$ cat src/rtl/spmv_config_master.sv
// spmv_config_master: AXI4-Lite initiator that programs (row, nnz, ctrl) and
// reads the 64-bit status counter of one SpMV kernel register window per
// command. Every AXI valid and every ready/valid output is driven straight from
// a flop, so no input has a combinational path to any output.
//
// Handshake semantics (all interfaces): a transfer happens on the rising aclk
// edge where valid && ready are both 1. A valid, once raised, is held, together
// with its payload, until that edge. Ready may be raised at any time, including
// in the same cycle in which valid is first seen.
module spmv_config_master #(
    parameter int          NUM_KERNEL     = 4,
    parameter int          PER_ADDR_SPACE = 24,
    parameter logic [31:0] BASE_ADDR      = 32'h0,
    parameter logic [31:0] CTRL_OFFSET    = 32'h00,
    parameter logic [31:0] ROW_OFFSET     = 32'h04,
    parameter logic [31:0] NNZ_OFFSET     = 32'h08,
    parameter logic [31:0] CNT_LSB_OFFSET = 32'h0c,
    parameter logic [31:0] CNT_MSB_OFFSET = 32'h10,
    parameter int          KIDX_W         = 8
) (
    input  logic              aclk,
    input  logic              aresetn,
    // command / response
    input  logic              cmd_valid,
    output logic              cmd_ready,
    input  logic              cmd_op,
    input  logic [KIDX_W-1:0] cmd_kernel,
    input  logic [31:0]       cmd_ctrl,
    input  logic [31:0]       cmd_row,
    input  logic [31:0]       cmd_nnz,
    output logic              rsp_valid,
    input  logic              rsp_ready,
    output logic              rsp_err,
    output logic [63:0]       rsp_cnt,
    // AXI4-Lite write channels
    output logic              m_axil_awvalid,
    input  logic              m_axil_awready,
    output logic [31:0]       m_axil_awaddr,
    output logic              m_axil_wvalid,
    input  logic              m_axil_wready,
    output logic [31:0]       m_axil_wdata,
    input  logic              m_axil_bvalid,
    output logic              m_axil_bready,
    input  logic [1:0]        m_axil_bresp,
    // AXI4-Lite read channels
    output logic              m_axil_arvalid,
    input  logic              m_axil_arready,
    output logic [31:0]       m_axil_araddr,
    input  logic              m_axil_rvalid,
    output logic              m_axil_rready,
    input  logic [31:0]       m_axil_rdata,
    input  logic [1:0]        m_axil_rresp,
    // FSM state for debug and checkers
    output logic [2:0]        dbg_state
);

    typedef enum logic [2:0] {
        IDLE = 3'd0,
        WR   = 3'd1,
        WB   = 3'd2,
        RA   = 3'd3,
        RD   = 3'd4,
        RSP  = 3'd5
    } state_t;

    localparam logic [31:0] STRIDE  = 32'(PER_ADDR_SPACE);
    localparam logic [31:0] NUM_K32 = 32'(NUM_KERNEL);

    // Write sequence index: 0 = row, 1 = nnz, 2 = ctrl (ctrl last starts the kernel).
    localparam logic [1:0] IDX_ROW  = 2'd0;
    localparam logic [1:0] IDX_NNZ  = 2'd1;
    localparam logic [1:0] IDX_CTRL = 2'd2;

    state_t            state_q, state_d;
    logic [KIDX_W-1:0] kernel_q, kernel_d;
    logic [31:0]       nnz_q, nnz_d;
    logic [31:0]       ctrl_q, ctrl_d;
    logic [1:0]        wr_idx_q, wr_idx_d;
    logic              rd_msb_q, rd_msb_d;
    logic              awvalid_q, awvalid_d;
    logic              wvalid_q, wvalid_d;
    logic              arvalid_q, arvalid_d;
    logic [31:0]       awaddr_q, awaddr_d;
    logic [31:0]       wdata_q, wdata_d;
    logic [31:0]       araddr_q, araddr_d;
    logic [63:0]       rsp_cnt_q, rsp_cnt_d;
    logic              rsp_err_q, rsp_err_d;
    logic              cmd_ready_q, cmd_ready_d;
    logic              bready_q, bready_d;
    logic              rready_q, rready_d;
    logic              rsp_valid_q, rsp_valid_d;

    logic [31:0]       cmd_kernel_ext;
    logic              cmd_illegal;
    logic              aw_done, w_done;

    // Byte address of a register inside a kernel window, wrapping modulo 2^32.
    function automatic logic [31:0] win_addr(input logic [KIDX_W-1:0] k,
                                             input logic [31:0] off);
        logic [31:0] k32;
        k32 = 32'(k);
        return BASE_ADDR + (k32 * STRIDE) + off;
    endfunction

    // Decode of the incoming command index and the write-channel completion.
    always_comb begin
        cmd_kernel_ext = 32'(cmd_kernel);
        cmd_illegal    = (cmd_kernel_ext >= NUM_K32);
        aw_done        = !awvalid_q || m_axil_awready;
        w_done         = !wvalid_q  || m_axil_wready;
    end

    // Next-state and datapath update; every output flop follows the next state.
    always_comb begin
        state_d   = state_q;
        kernel_d  = kernel_q;
        nnz_d     = nnz_q;
        ctrl_d    = ctrl_q;
        wr_idx_d  = wr_idx_q;
        rd_msb_d  = rd_msb_q;
        awvalid_d = awvalid_q;
        wvalid_d  = wvalid_q;
        arvalid_d = arvalid_q;
        awaddr_d  = awaddr_q;
        wdata_d   = wdata_q;
        araddr_d  = araddr_q;
        rsp_cnt_d = rsp_cnt_q;
        rsp_err_d = rsp_err_q;

        case (state_q)
            IDLE: begin
                if (cmd_valid && cmd_ready_q) begin
                    kernel_d  = cmd_kernel;
                    nnz_d     = cmd_nnz;
                    ctrl_d    = cmd_ctrl;
                    wr_idx_d  = IDX_ROW;
                    rd_msb_d  = 1'b0;
                    rsp_cnt_d = 64'h0;
                    rsp_err_d = 1'b0;
                    if (cmd_illegal) begin
                        // Out-of-range kernel: answer with an error, no bus traffic.
                        rsp_err_d = 1'b1;
                        state_d   = RSP;
                    end else if (!cmd_op) begin
                        awvalid_d = 1'b1;
                        wvalid_d  = 1'b1;
                        awaddr_d  = win_addr(cmd_kernel, ROW_OFFSET);
                        wdata_d   = cmd_row;
                        state_d   = WR;
                    end else begin
                        arvalid_d = 1'b1;
                        araddr_d  = win_addr(cmd_kernel, CNT_LSB_OFFSET);
                        state_d   = RA;
                    end
                end
            end
            WR: begin
                // Address and data channels retire independently.
                if (awvalid_q && m_axil_awready) awvalid_d = 1'b0;
                if (wvalid_q && m_axil_wready)   wvalid_d  = 1'b0;
                if (aw_done && w_done)           state_d   = WB;
            end
            WB: begin
                if (m_axil_bvalid) begin
                    if (m_axil_bresp != 2'b00) begin
                        // A failed row/nnz write must never be followed by ctrl.
                        rsp_err_d = 1'b1;
                        state_d   = RSP;
                    end else if (wr_idx_q == IDX_CTRL) begin
                        state_d = RSP;
                    end else begin
                        wr_idx_d  = wr_idx_q + 2'd1;
                        awvalid_d = 1'b1;
                        wvalid_d  = 1'b1;
                        if (wr_idx_q == IDX_ROW) begin
                            awaddr_d = win_addr(kernel_q, NNZ_OFFSET);
                            wdata_d  = nnz_q;
                        end else begin
                            awaddr_d = win_addr(kernel_q, CTRL_OFFSET);
                            wdata_d  = ctrl_q;
                        end
                        state_d = WR;
                    end
                end
            end
            RA: begin
                if (m_axil_arready) begin
                    arvalid_d = 1'b0;
                    state_d   = RD;
                end
            end
            RD: begin
                if (m_axil_rvalid) begin
                    if (m_axil_rresp != 2'b00) begin
                        rsp_err_d = 1'b1;
                        state_d   = RSP;
                    end else if (!rd_msb_q) begin
                        rsp_cnt_d[31:0] = m_axil_rdata;
                        rd_msb_d        = 1'b1;
                        arvalid_d       = 1'b1;
                        araddr_d        = win_addr(kernel_q, CNT_MSB_OFFSET);
                        state_d         = RA;
                    end else begin
                        rsp_cnt_d[63:32] = m_axil_rdata;
                        state_d          = RSP;
                    end
                end
            end
            RSP: begin
                if (rsp_ready) state_d = IDLE;
            end
            default: state_d = IDLE;
        endcase
    end

    // Handshake outputs are registered copies of the next-state decode.
    always_comb begin
        cmd_ready_d = (state_d == IDLE);
        bready_d    = (state_d == WB);
        rready_d    = (state_d == RD);
        rsp_valid_d = (state_d == RSP);
    end

    // State and datapath registers, synchronous active-low reset.
    always_ff @(posedge aclk) begin
        if (!aresetn) begin
            state_q     <= IDLE;
            kernel_q    <= '0;
            nnz_q       <= 32'h0;
            ctrl_q      <= 32'h0;
            wr_idx_q    <= IDX_ROW;
            rd_msb_q    <= 1'b0;
            awvalid_q   <= 1'b0;
            wvalid_q    <= 1'b0;
            arvalid_q   <= 1'b0;
            awaddr_q    <= 32'h0;
            wdata_q     <= 32'h0;
            araddr_q    <= 32'h0;
            rsp_cnt_q   <= 64'h0;
            rsp_err_q   <= 1'b0;
            cmd_ready_q <= 1'b0;
            bready_q    <= 1'b0;
            rready_q    <= 1'b0;
            rsp_valid_q <= 1'b0;
        end else begin
            state_q     <= state_d;
            kernel_q    <= kernel_d;
            nnz_q       <= nnz_d;
            ctrl_q      <= ctrl_d;
            wr_idx_q    <= wr_idx_d;
            rd_msb_q    <= rd_msb_d;
            awvalid_q   <= awvalid_d;
            wvalid_q    <= wvalid_d;
            arvalid_q   <= arvalid_d;
            awaddr_q    <= awaddr_d;
            wdata_q     <= wdata_d;
            araddr_q    <= araddr_d;
            rsp_cnt_q   <= rsp_cnt_d;
            rsp_err_q   <= rsp_err_d;
            cmd_ready_q <= cmd_ready_d;
            bready_q    <= bready_d;
            rready_q    <= rready_d;
            rsp_valid_q <= rsp_valid_d;
        end
    end

    assign cmd_ready      = cmd_ready_q;
    assign rsp_valid      = rsp_valid_q;
    assign rsp_err        = rsp_err_q;
    assign rsp_cnt        = rsp_cnt_q;
    assign m_axil_awvalid = awvalid_q;
    assign m_axil_awaddr  = awaddr_q;
    assign m_axil_wvalid  = wvalid_q;
    assign m_axil_wdata   = wdata_q;
    assign m_axil_bready  = bready_q;
    assign m_axil_arvalid = arvalid_q;
    assign m_axil_araddr  = araddr_q;
    assign m_axil_rready  = rready_q;
    assign dbg_state      = state_q;

endmodule

$ cat config.mk
export PLATFORM = asap7
export DESIGN_NAME = spmv_config_master
export DESIGN_NICKNAME = d
export VERILOG_FILES = /design/src/rtl/spmv_config_master.sv
export SDC_FILE = /design/constraint.sdc
export NUM_CORES = 1
export LEC_CHECK = 0
export BUFFER_PORTS_ARGS = -buffer_cell BUFx2_ASAP7_75t_R
export CAP_MARGIN = 20
export CELL_PAD_IN_SITES_DETAIL_PLACEMENT = 1
export CELL_PAD_IN_SITES_GLOBAL_PLACEMENT = 1
export CORE_AREA = 1 1 20.1 20.3
export CORNER = BC
export DETAILED_ROUTE_END_ITERATION = 7
export DIE_AREA = 0 0 21.1 21.3
export PLACE_DENSITY = 0.93
export SYNTH_ARGS = -nofsm -noshare
export SYNTH_HDL_FRONTEND = slang
export SYNTH_SLANG_ARGS = --single-unit
$ cat constraint.sdc
# times in ps, capacitances in fF
create_clock -name aclk -period 270 [get_ports aclk]
set_input_delay 40.5 -clock aclk [delete_from_list [all_inputs] [get_ports aclk]]
set_output_delay 40.5 -clock aclk [all_outputs]
set_load 1 [all_outputs]
### After elaboration in Yosys (flattened, before gate mapping)

Index checks and enable logic that the tools add are counted.

* register bits: 246
* input bits: 150
* output and inout bits: 171
* word-level logic and storage cells: 157

* add/subtract/negate cells: 5
* $mul: 2
* order comparisons: 1
* equality and inequality tests: 25
* mux-type cells: 76
* reductions and logical operators: 29

Operators with widths (count)
* 32-bit 2-to-1 mux: 21
* 64-bit 2-to-1 mux: 3
* 32-bit one-hot mux with 2 select lines: 3
* 64-bit one-hot mux with 2 select lines: 1
* 3-bit 2-to-1 mux: 11
* 2-bit inequality test (second input constant): 16
* 13-bit by 4-bit adder with 14-bit output (second input constant): 2
* 1-bit 2-to-1 mux: 24
* 8-bit AND reduction: 3
* 8-bit by 2-bit multiplier with 10-bit output (second input constant): 2
* 3-bit one-hot mux with 6 select lines: 1
* 5-bit AND reduction: 3
* 13-bit by 3-bit adder with 14-bit output (second input constant): 1
* 13-bit by 5-bit adder with 14-bit output (second input constant): 1
* 14-bit 2-to-1 mux: 1
* 7-bit AND reduction: 2
* 3-bit equality test (second input constant): 4
* 1-bit one-hot mux with 3 select lines: 4
* 2-bit 2-to-1 mux: 5
* 3-bit by 2-bit equality test with 1-bit output (second input constant): 3
* 3-bit nonzero test: 3
* 8-bit by 3-bit >= comparator with 1-bit output (second input constant): 1
* 2-bit nonzero test: 4
* 3-bit logical NOT: 2
* other kinds (12): 17

### Depth between registers and ports, before layout

Gate-level depths: netlist (run 1).

* word-level depth: 7
* depth in mapped cells: 9
* depth with buffers taken out: 6

### Worst setup path before layout (run 1)

No wires, ideal clock.

* path kind: flip-flop to flip-flop
* start: register state_q[1], in the netlist dbg_state[1]
* end: register awaddr_q[11], in the netlist m_axil_awaddr[11]
* setup time: 15.1 ps
* data arrival time: 219.8 ps
* data required time: 254.9 ps
* setup slack: 35.2 ps
* stages on the path, launching flop included: 8
* path buffers: 1
* clock period less this slack: 234.8 ps
* cells stage by stage: DFFHQNx1 -> INVx3 -> OR3x1 -> AOI221x1 -> NAND2x2 -> BUFx4f -> AO22x1 -> OA21x2

* longest elaborated chain between the ends: 3
* elaborated cells on any way between the ends: 11
* classes of those cells: eq/ne (7); mux (1); reduce/logical (3)

RTL lines
* start: declaration: RTL line 74 `state_t state_q, state_d;`
* start signal: assignment: RTL line 246 `state_q <= state_d;`
* 3-bit by 2-bit equality test with 1-bit output / 3-bit logical NOT (equally long branches): RTL line 130 `case (state_q)`
* 2-bit inequality test (no source line) / 2-bit nonzero test (equally long branches)
* 7-bit AND reduction (no source line)
* end signal: assignment: RTL line 255 `awaddr_q <= awaddr_d;`
* end: declaration: RTL line 83 `logic [31:0] awaddr_q, awaddr_d;`

Several ways; a longest one is shown, not always the timed one.
A chain may end at the register's enable or synchronous reset.

### Worst setup path in the final report (run 1)

* start: register wr_idx_q[0]
* end: register awaddr_q[6], in the netlist m_axil_awaddr[6]

* longest elaborated chain between the ends: 6
* elaborated cells on any way between the ends: 9
* classes of those cells: eq/ne (2); mux (5); reduce/logical (2)

RTL lines
* start: declaration: RTL line 78 `logic [1:0] wr_idx_q, wr_idx_d;`
* start signal: assignment: RTL line 250 `wr_idx_q <= wr_idx_d;`
* 2-bit logical NOT: RTL line 175 `if (wr_idx_q == IDX_ROW) begin`
* 14-bit 2-to-1 mux: RTL line 175
* 32-bit 2-to-1 mux: RTL line 169 `end else if (wr_idx_q == IDX_CTRL) begin`
* 32-bit 2-to-1 mux: RTL line 165 `if (m_axil_bresp != 2'b00) begin`
* 32-bit 2-to-1 mux: RTL line 164 `if (m_axil_bvalid) begin`
* 32-bit one-hot mux with 2 select lines: RTL line 130

Several ways; a longest one is shown, not always the timed one. The select of a mux whose other input is x is not followed.

==> impl_metrics.env, run 1 <==
export IMPL_swShare_pct=33.53
export IMPL_grt_pass1_vias=12530
export IMPL_p_int_mw=3.493
export IMPL_wl_m2_microns=1574
export IMPL_cp_start_kind="register"
export IMPL_numCtsBuffers=25
export IMPL_grt_pass1_wl_microns=7024
export IMPL_ys_seq_elements=204
export IMPL_crit_path_top_delay_cell="DFFHQNx1"
export IMPL_drc=0
export IMPL_reg2reg_to="m_axil_awaddr[6]"
export IMPL_routabilityCongestion=0.5739
export IMPL_portBuffers=278
export IMPL_clock_tree_buffer_depth=3
export IMPL_syn_avg_cell_area_sq_um=0.1264
export IMPL_place_hpwl_microns=2955
export IMPL_fin_nets=1736
export IMPL_whs_endpoint="m_axil_awvalid"
export IMPL_critPathKind="reg -> reg"
export IMPL_relSlewSlack_pct=62.43
export IMPL_max_cap_violations=0
export IMPL_tns_ps=0
export IMPL_die_w_microns=21.10
export IMPL_min_from="m_axil_awready"
export IMPL_seq_power_share_pct=37.6
export IMPL_fillers=2553
export IMPL_insertion_delay_ps=73
export IMPL_core_area_sq_um=365.4
export IMPL_reg2reg_depth=8
export IMPL_cp_cell_sequence="BUFx3 > NAND2x1 > BUFx3 > OA211x2 > AO21x1 > XNOR2x2 > AO32x1 > OA21x2"
export IMPL_wl_microns=4726
export IMPL_grt_usage_pct=12.14
export IMPL_worst_r2r_setup_slack_ps=19
export IMPL_max_stage_delay_ps=38
export IMPL_vdd_drop_max_mv=6.175
export IMPL_grt_start_max_net_pins=65
export IMPL_drive_above_1_share_pct=51.53
export IMPL_postSynthCellCount=1167
export IMPL_grt_ovfl_total=0
export IMPL_viasPerCell=7.422
export IMPL_status="completed"
export IMPL_synth_area_top_cells="DFFHQNx1 (40%), OA211x2 (14%), NAND2x1 (6.7%)"
export IMPL_root_buffer="BUFx4"
export IMPL_yosys_area_top_type="DFFHQNx1"
export IMPL_area_delta_synth_final_pct=26.27
export IMPL_synth_area_sq_um=147.6
export IMPL_post_drt_wl_per_cell_microns=2.711
export IMPL_slew_violations=0
export IMPL_first_pass_iters=4
export IMPL_num_antenna_cells=0
export IMPL_final_hold_violation_count=0
export IMPL_seq_area_sq_um=59.49
export IMPL_wl_m4_microns=519
export IMPL_start_util_pct=40.38
export IMPL_cp_required_ps=336
export IMPL_ys_seq_area_share_pct=40.31
export IMPL_timing_rr_start="wr_idx_q[0]"
export IMPL_die_y_microns=21.30
export IMPL_yosysTopAreaCellShare_pct=40.31
export IMPL_crit_arrival_ps=316
export IMPL_pin_count=321
export IMPL_dieArea_sq_um=449.4
export IMPL_m3_length_microns=2407
export IMPL_leakage_nw=121.2
export IMPL_multiInputGateArea_sq_um=71.11
export IMPL_finClkSkew_ps=5.667
export IMPL_setup_violations=0
export IMPL_rsz0062_at_grt="no"
export IMPL_drtIter0Drc=380
export IMPL_ant_nets=0
export IMPL_p_per_area_nw_per_um2=28210
export IMPL_min_path_cells=4
export IMPL_hold_worst_slack_ps=5.309
export IMPL_htreeDepth=1
export IMPL_power_switching_mw=1.762
export IMPL_hold_path_class="in -> reg"
export IMPL_row_count=71
export IMPL_cp_common_cell="BUFx3"
export IMPL_vias=12940
export IMPL_worst_pin_slew_ps=120.2
export IMPL_clk_pin_slew_ps=12
export IMPL_yosysWarnings=1
export IMPL_min_period_over_period_pct=92.80
export IMPL_clock_fmax_ghz=3.991
export IMPL_critical_path_peak_fanout=38
export IMPL_clkPwrFrac_pct=19.1
export IMPL_cts_tree="done"
export IMPL_cts_sinks=204
export IMPL_period_minus_slack_ps=250.6
export IMPL_combPwrFrac_pct=43.3
export IMPL_end_kind="register"
export IMPL_yosys_cell_types_count=37
cell type report:
cell class | count | share of cell area (%)
clock buffers | 41 | 3.318
inverters | 148 | 3.498
flip-flops and latches | 204 | 31.92
multi-input cells | 675 | 38.16
repair buffers | 490 | 19.85
well taps | 142 | 2.222
clock inverters | 1 | 0.03912
tie cells | 42 | 0.9859
synth_stat cells, drive strengths merged:
cell / n
TIELO: 1
OR2: 41
OR4: 9
AOI221: 1
AND2: 25
INV: 148
AO21: 65
AO211: 1
NAND2: 114
AND3: 62
NAND3: 2
AO221: 35
OA22: 1
OA31: 1
XNOR2: 14
OA21: 19
AND4: 7
BUF: 139
DFFHQN: 204
AOI22: 1
OA211: 181
NOR2: 11
XOR2: 5
OAI21: 39
NOR3: 1
OR3: 18
AO22: 4
AO32: 9
AOI211: 1
AO31: 1
AOI21: 7
worst max-delay path by stage:
stage,start,to,slack [ps],cells past startpoint
final,wr_idx_q[0],m_axil_awaddr[6],19,8
after global routing,dbg_state[1],m_axil_araddr[8],12,6
after CTS,dbg_state[1],m_axil_araddr[8],25,6
after detailed placement,cmd_kernel[3],m_axil_awaddr[3],14,8
after global placement,cmd_kernel[3],m_axil_awaddr[3],15,8
after floorplan,dbg_state[1],m_axil_awaddr[11],35,7
sequential cells by signal, indices dropped and copies added (netlist names), 2 cells and up:
| register | flops |
|---|---|
| ctrl_q | 32 |
| m_axil_araddr | 11 |
| kernel_q | 8 |
| m_axil_awaddr | 11 |
| nnz_q | 32 |
| wr_idx_q | 2 |
| dbg_state | 3 |
| m_axil_wdata | 32 |
| rsp_cnt | 64 |
layout by cell type (no fill, tap or decap), types with 11 or more instances in the layout:
| cell type | n |
|---|---|
| NAND2x1 | 113 |
| INVx1 | 146 |
| BUFx6f | 12 |
| AND2x2 | 25 |
| OA21x2 | 19 |
| NOR2x1 | 11 |
| BUFx8 | 22 |
| OR2x2 | 40 |
| OAI21x1 | 39 |
| TIELOx1 | 42 |
| OA211x2 | 181 |
| DFFHQNx1 | 204 |
| AO221x1 | 34 |
| BUFx3 | 27 |
| XNOR2x2 | 14 |
| AND3x1 | 62 |
| OR3x1 | 18 |
| AO21x1 | 65 |
| BUFx2 | 460 |
repair_timing:
item,in CTS,in global routing
hold buffers,171,3
setup buffers,0,0
hold endpoints to repair,142,3
resized for setup,0,0
power by group through the flow:
stage / combinational [mW] / clock, mW / sequential [mW]
after global placement: 2.13 / 0 / 2.00
after CTS: 2.23 / 0.996 / 1.97
final: 2.28 / 1.00 / 1.98
after floorplan: 1.73 / 0 / 1.96
after global routing: 2.37 / 1.04 / 1.99
after detailed placement: 2.16 / 0 / 2.01
routing by layer:
metal | GRT usage [%] | part of all wire, %
M2 | 25.07 | 33
M3 | 26.76 | 51
M4 | 3.522 | 11
M5 | 3.353 | 4.8
M7 | 0 | 0
M6 | 0 | 0
worst max-delay path, delay by kind of cell, from the launching register on:
| kind | cells | cell delay (ps) |
|---|---|---|
| flip-flops | 1 | 38 |
| XOR/XNOR | 1 | 24 |
| AND/OR/NAND/NOR | 1 | 23 |
| buffers and inverters | 2 | 64 |
| AO/OA/AOI/OAI | 4 | 76 |
stage by stage:
step	power [mW]	area (sq um)	setup WS, ps	util, %	std cells
after global placement	4.126	167.4	15.41	45.81	1527
after floorplan	3.688	149.4	35.17	-	1208
after CTS	5.193	186.1	25.13	50.93	1740
after detailed placement	4.167	167.4	13.76	45.81	1527
final	5.256	186.3	19.43	50.99	1743
after global routing	5.400	186.3	12.49	50.99	1743
kinds of logic after synthesis:
kind of cell / Yosys count / synth area share (%)
flip-flops: 204 / 40.31
AND/OR/NAND/NOR: 290 / 17.54
AO/OA/AOI/OAI: 366 / 28.55
other: 1 / 0.02964
buffers and inverters: 287 / 11.50
XOR/XNOR: 19 / 2.065
Note: power is estimated with default switching activity, not from simulation.
==> run 2, diff against run 1 <==
- CORE_AREA: 1 1 20.1 20.3 -> 1 1 21.1 21.3
- DIE_AREA: 0 0 21.1 21.3 -> 0 0 22.1 22.3
- GPL_ROUTABILITY_DRIVEN: unset -> 0
- PLACE_DENSITY: 0.93 -> 0.89
- SKIP_LAST_GASP: unset -> 1
- clock period: 270 -> 210 ps (I/O delays scaled with it)
==> run 2 against run 1 <==
The run now ends with setup timing unresolved. Cell count up 10%. Die area up 9.7%. Core utilization down 0.33 points. Register-to-register slack worse by 21 ps. Largest cell class unchanged.
==> impl_metrics.env, run 2 (synthesized netlist as in run 1, its figures left out) <==
export IMPL_die_w_microns=22.10
export IMPL_drc=0
export IMPL_cp_start_kind="register"
export IMPL_crit_path_top_delay_cell="DFFHQNx2"
export IMPL_setup_slack_ps=-1.396
export IMPL_critPathKind="reg -> reg"
export IMPL_clkPwrFrac_pct=17.3
export IMPL_grt_pass1_wl_microns=7476
export IMPL_insertion_delay_ps=73
export IMPL_max_stage_delay_ps=49
export IMPL_violations="setup timing"
export IMPL_slew_violations=0
export IMPL_ant_nets=0
export IMPL_finClkSkew_ps=5.493
export IMPL_wl_m2_microns=1699
export IMPL_hold_path_class="in -> reg"
export IMPL_root_buffer="BUFx4"
export IMPL_fillers=2813
export IMPL_leakage_nw=139.0
export IMPL_combPwrFrac_pct=47.0
export IMPL_power_mw=7.110
export IMPL_final_hold_violation_count=0
export IMPL_crit_arrival_ps=274
export IMPL_dp_slack_ps=-4.992
export IMPL_wl_m4_microns=583
export IMPL_grt_start_max_net_pins=54
export IMPL_max_cap_violations=0
export IMPL_end_kind="register"
export IMPL_cp_top_family="simple AND/OR/NAND/NOR gates"
export IMPL_place_hpwl_microns=3105
export IMPL_seq_area_sq_um=59.59
export IMPL_multiInputGateArea_sq_um=71.51
export IMPL_wl_microns=5209
export IMPL_startpoint="dbg_state[1]"
export IMPL_row_count=74
export IMPL_final_util_pct=50.66
export IMPL_grt_pass1_vias=13350
export IMPL_largest_register_ffs=64
export IMPL_vdd_drop_max_mv=9.989
export IMPL_portBuffers=278
export IMPL_cp_required_ps=273
export IMPL_p_per_area_nw_per_um2=35060
export IMPL_post_drt_wl_per_cell_microns=2.706
export IMPL_drtIter0Drc=318
export IMPL_critical_path_peak_fanout=8
export IMPL_pin_count=321
export IMPL_clock_tree_buffer_depth=3
export IMPL_drive_above_1_share_pct=56.89
export IMPL_seq_power_share_pct=35.7
export IMPL_power_switching_mw=2.390
export IMPL_m3_length_microns=2663
export IMPL_clock_fmax_ghz=4.730
export IMPL_worst_r2r_setup_slack_ps=-1
export IMPL_htreeDepth=1
export IMPL_period_minus_slack_ps=211.4
export IMPL_num_antenna_cells=0
export IMPL_mostFrequentLayoutCells="BUFx2 (554), DFFHQNx1 (197), OA211x2 (181)"
export IMPL_grt_usage_pct=11.87
export IMPL_cts_sinks=204
export IMPL_swShare_pct=33.61
export IMPL_area_delta_synth_final_pct=37.42
export IMPL_clk_pin_slew_ps=12
export IMPL_status="finished, violations left"
export IMPL_final_common_cell="BUFx2"
export IMPL_cts_tree="done"
export IMPL_core_area_sq_um=400.3
export IMPL_rsz0062_at_grt="yes"
export IMPL_die_y_microns=22.30
export IMPL_cp_cell_sequence="BUFx3 > NAND2x1 > OR3x1 > OR2x6 > BUFx4f > BUFx4f > NAND2x1 > OA211x2"
export IMPL_path_buf_inv=3
export IMPL_worst_pin_slew_ps=106.8
export IMPL_numCtsBuffers=25
export IMPL_grt_ovfl_total=0
export IMPL_viasPerCell=7.216
export IMPL_vias=13890
export IMPL_dieArea_sq_um=492.8
export IMPL_p_int_mw=4.720
export IMPL_fin_nets=1911
export IMPL_first_pass_iters=4
export IMPL_start_util_pct=36.87
export IMPL_timing_rr_start="dbg_state[1]"
export IMPL_relSlewSlack_pct=66.64
export IMPL_min_from="m_axil_rdata[24]"
export IMPL_min_period_over_period_pct=100.7
export IMPL_setup_violations=4
run 2: changes by cell type in the layout (fill, tap and decap cells not counted), moves of 2 or more:
cell      delta
BUFx12f      +7
INVx3        +2
BUFx6f      +10
AND2x2       -3
DFFHQNx2     +7
AND2x4       +3
DFFHQNx1     -7
BUFx2       +94
BUFx4f      +13
BUFx3       +51
run 2: through the flow:
| step | setup TNS [ps] | cell area [sq um] | std cells | hold WS, ps |
|---|---|---|---|---|
| 3_3_place_gp | -23.92 | 173.4 | 1591 | 42.76 |
| 6_report | -2.379 | 202.8 | 1925 | 4.608 |
| 5_1_grt | -187.4 | 202.8 | 1925 | -0.06684 |
| 3_5_place_dp | -64.02 | 173.4 | 1591 | 42.52 |
| 2_1_floorplan | -753.4 | 149.9 | 1208 | 39.15 |
| 4_1_cts | -6.335 | 198.4 | 1890 | 0.003039 |
run 2: area by class of cell:
class,instances,share of cell area (%)
tie cells,42,0.9060
flip-flops and latches,204,29.39
repair buffers,665,26.14
multi-input cells,675,35.27
inverters,148,3.228
clock buffers,40,2.819
clock inverters,3,0.1222
well taps,148,2.128
run 2: timing repair:
| action | CTS | global route |
|---|---|---|
| gates resized for setup | 8 | 34 |
| hold buffers | 253 | 16 |
| hold endpoints to repair | 172 | 20 |
| endpoints found under the setup margin | 18 | 118 |
| gates cloned | 1 | 9 |
| pin swaps | 0 | 3 |
| setup buffers | 2 | 11 |
run 2: tightest hold or removal path: stages:
cell and delay [ps]:
BUFx2 11, BUFx2 13, AND3x1 11, OA211x2 21
run 2: final timing paths:
check / depth (start not counted) / endpoint
setup / recovery: 8 / ctrl_q[25]
hold / removal: 4 / rsp_cnt[24]
setup reg to reg: 8 / ctrl_q[25]
hold reg to reg: 1 / m_axil_araddr[2]
run 2: per-layer routing:
metal	GRT usage, %	share of wire (%)	vias up
M3	25.89	51	1100
M4	3.643	11	249
M2	23.94	33	7401
M7	0	0.096	-
M6	0	0	2
M5	3.940	5.0	4
M1	-	-	5135
run 2: power by group through the flow:
stage | logic, mW | clock network, mW | registers, mW
5_1_grt | 3.47 | 1.28 | 2.55
4_1_cts | 3.14 | 1.23 | 2.51
6_report | 3.34 | 1.23 | 2.54
3_3_place_gp | 2.96 | 0 | 2.56
3_5_place_dp | 2.99 | 0 | 2.57
2_1_floorplan | 2.25 | 0 | 2.52
==> run 3, diff against run 2 <==
- GPL_TIMING_DRIVEN: unset -> 0
==> run 3 against run 2 <==
The run still ends with setup timing unresolved. Critical path depth unchanged. First-iteration DRC count shrank 7.2%. Global-route usage grew 1.3 points. Cell count is 5.0% higher. Critical path type unchanged. Critical endpoint is now m_axil_wdata[25]. Largest power group unchanged.
==> impl_metrics.env, run 3 (synthesized netlist as in run 1, its figures left out) <==
export IMPL_status="finished, violations left"
export IMPL_violations="setup timing"
export IMPL_crit_arrival_ps=291
export IMPL_seq_area_sq_um=59.50
export IMPL_p_per_area_nw_per_um2=34630
export IMPL_fin_nets=2004
export IMPL_mostFrequentLayoutCells="BUFx2 (690), DFFHQNx1 (203), OA211x2 (181)"
export IMPL_worst_r2r_setup_slack_ps=-10
export IMPL_row_count=74
export IMPL_start_util_pct=36.87
export IMPL_wl_m2_microns=1850
export IMPL_pin_count=321
export IMPL_root_buffer="BUFx4"
export IMPL_grt_usage_pct=13.18
export IMPL_hold_path_class="in -> reg"
export IMPL_end_kind="register"
export IMPL_place_hpwl_microns=3513
export IMPL_grt_start_max_net_pins=20
export IMPL_worst_pin_slew_ps=56.16
export IMPL_insertion_delay_ps=75
export IMPL_leakage_nw=143.1
export IMPL_vias=14780
export IMPL_critPathKind="reg -> reg"
export IMPL_relSlewSlack_pct=82.45
export IMPL_tns_ps=-351.1
export IMPL_largest_register_ffs=64
export IMPL_drive_above_1_share_pct=58.94
export IMPL_first_pass_iters=4
export IMPL_final_util_pct=52.25
export IMPL_placedCellCount=1634
export IMPL_clock_fmax_ghz=4.535
export IMPL_max_cap_violations=0
export IMPL_grt_pass1_wl_microns=8164
export IMPL_placed_cell_area_sq_um=174.5
export IMPL_portBuffers=278
export IMPL_setup_violations=79
export IMPL_final_hold_violation_count=0
export IMPL_cts_sinks=204
export IMPL_cts_tree="done"
export IMPL_finClkSkew_ps=6.838
export IMPL_area_delta_synth_final_pct=41.73
export IMPL_dp_slack_ps=-47.03
export IMPL_fillers=2909
export IMPL_cp_start_kind="register"
export IMPL_min_period_over_period_pct=105.0
export IMPL_final_design_area_no_fill_sq_um=209.1
export IMPL_rsz0062_at_grt="yes"
export IMPL_grt_ovfl_total=0
export IMPL_vdd_drop_max_mv=9.235
export IMPL_fin_cells=2021
export IMPL_power_mw=7.243
export IMPL_dieArea_sq_um=492.8
export IMPL_die_w_microns=22.10
export IMPL_setup_slack_ps=-10.49
export IMPL_post_drt_wl_per_cell_microns=2.872
export IMPL_period_minus_slack_ps=220.5
export IMPL_multiInputGateArea_sq_um=71.54
export IMPL_clk_pin_slew_ps=13
export IMPL_ant_nets=0
export IMPL_m3_length_microns=3000
export IMPL_drtIter0Drc=295
export IMPL_viasPerCell=7.315
export IMPL_die_y_microns=22.30
export IMPL_clock_tree_buffer_depth=3
export IMPL_htreeDepth=1
export IMPL_final_common_cell="BUFx2"
export IMPL_core_area_sq_um=400.3
export IMPL_grt_pass1_vias=14020
export IMPL_numCtsBuffers=25
export IMPL_num_antenna_cells=0
export IMPL_critical_path_peak_fanout=5
export IMPL_hold_worst_slack_ps=3.846
export IMPL_slew_violations=0
export IMPL_drc=0
export IMPL_wl_m4_microns=645
export IMPL_cp_required_ps=281
export IMPL_wl_microns=5804
==> run 3: cell types whose count changed in the layout (fill, tap and decap cells not counted), sizes merged <==
cell,previous run,this run
BUF,705,801
==> run 3: power breakdown <==
| group | internal [mW] | switching, mW |
|---|---|---|
| clock network | 0.723 | 0.581 |
| logic | 1.81 | 1.61 |
| registers | 2.25 | 0.274 |
==> run 3: path summary, 6_finish.rpt <==
path	startpoint	end	cells past startpoint
worst max-delay path	dbg_state[1]	m_axil_wdata[25]	8
worst min-delay path	cmd_op	m_axil_awaddr[12]	4
worst min register to register	m_axil_araddr[2]	m_axil_araddr[2]	1
worst max register to register	dbg_state[1]	m_axil_wdata[25]	8
==> run 3: per-layer routing <==
metal / vias to the layer above / share of wire (%) / GRT usage (%)
M1: 5324 / - / -
M2: 7962 / 32 / 26.43
M3: 1210 / 52 / 29.15
M4: 285 / 11 / 3.936
M5: 2 / 5.3 / 4.094
M6: 0 / 0 / 0
M7: - / 0 / 0
==> run 3: final cells by class <==
| class | count | share of cell area (%) |
|---|---|---|
| Clock buffer | 43 | 2.928 |
| Timing Repair Buffer | 620 | 22.04 |
| Clock inverter | 3 | 0.1185 |
| Buffer | 138 | 6.142 |
| Tap cell | 148 | 2.064 |
| Multi-Input combinational cell | 675 | 34.21 |
| Inverter | 148 | 3.172 |
| Tie cell | 42 | 0.8784 |
| Sequential cell | 204 | 28.45 |
==> run 3: what timing repair did <==
| action | CTS | global route |
|---|---|---|
| pin swaps | 7 | 14 |
| endpoints found under the hold margin | 173 | 21 |
| setup endpoints to repair | 152 | 170 |
| resized for setup | 52 | 40 |
| setup buffers | 10 | 20 |
| hold buffers | 290 | 16 |
| cloned | 4 | 2 |
==> run 3: critical path, cell delays in order (launching register included) <==
cell and delay [ps]:
DFFHQNx2 50, INVx3 11, OR3x1 28, AOI221x1 25
NAND2x2 12, BUFx6f 18, BUFx6f 16, AO221x1 23
OA211x2 27
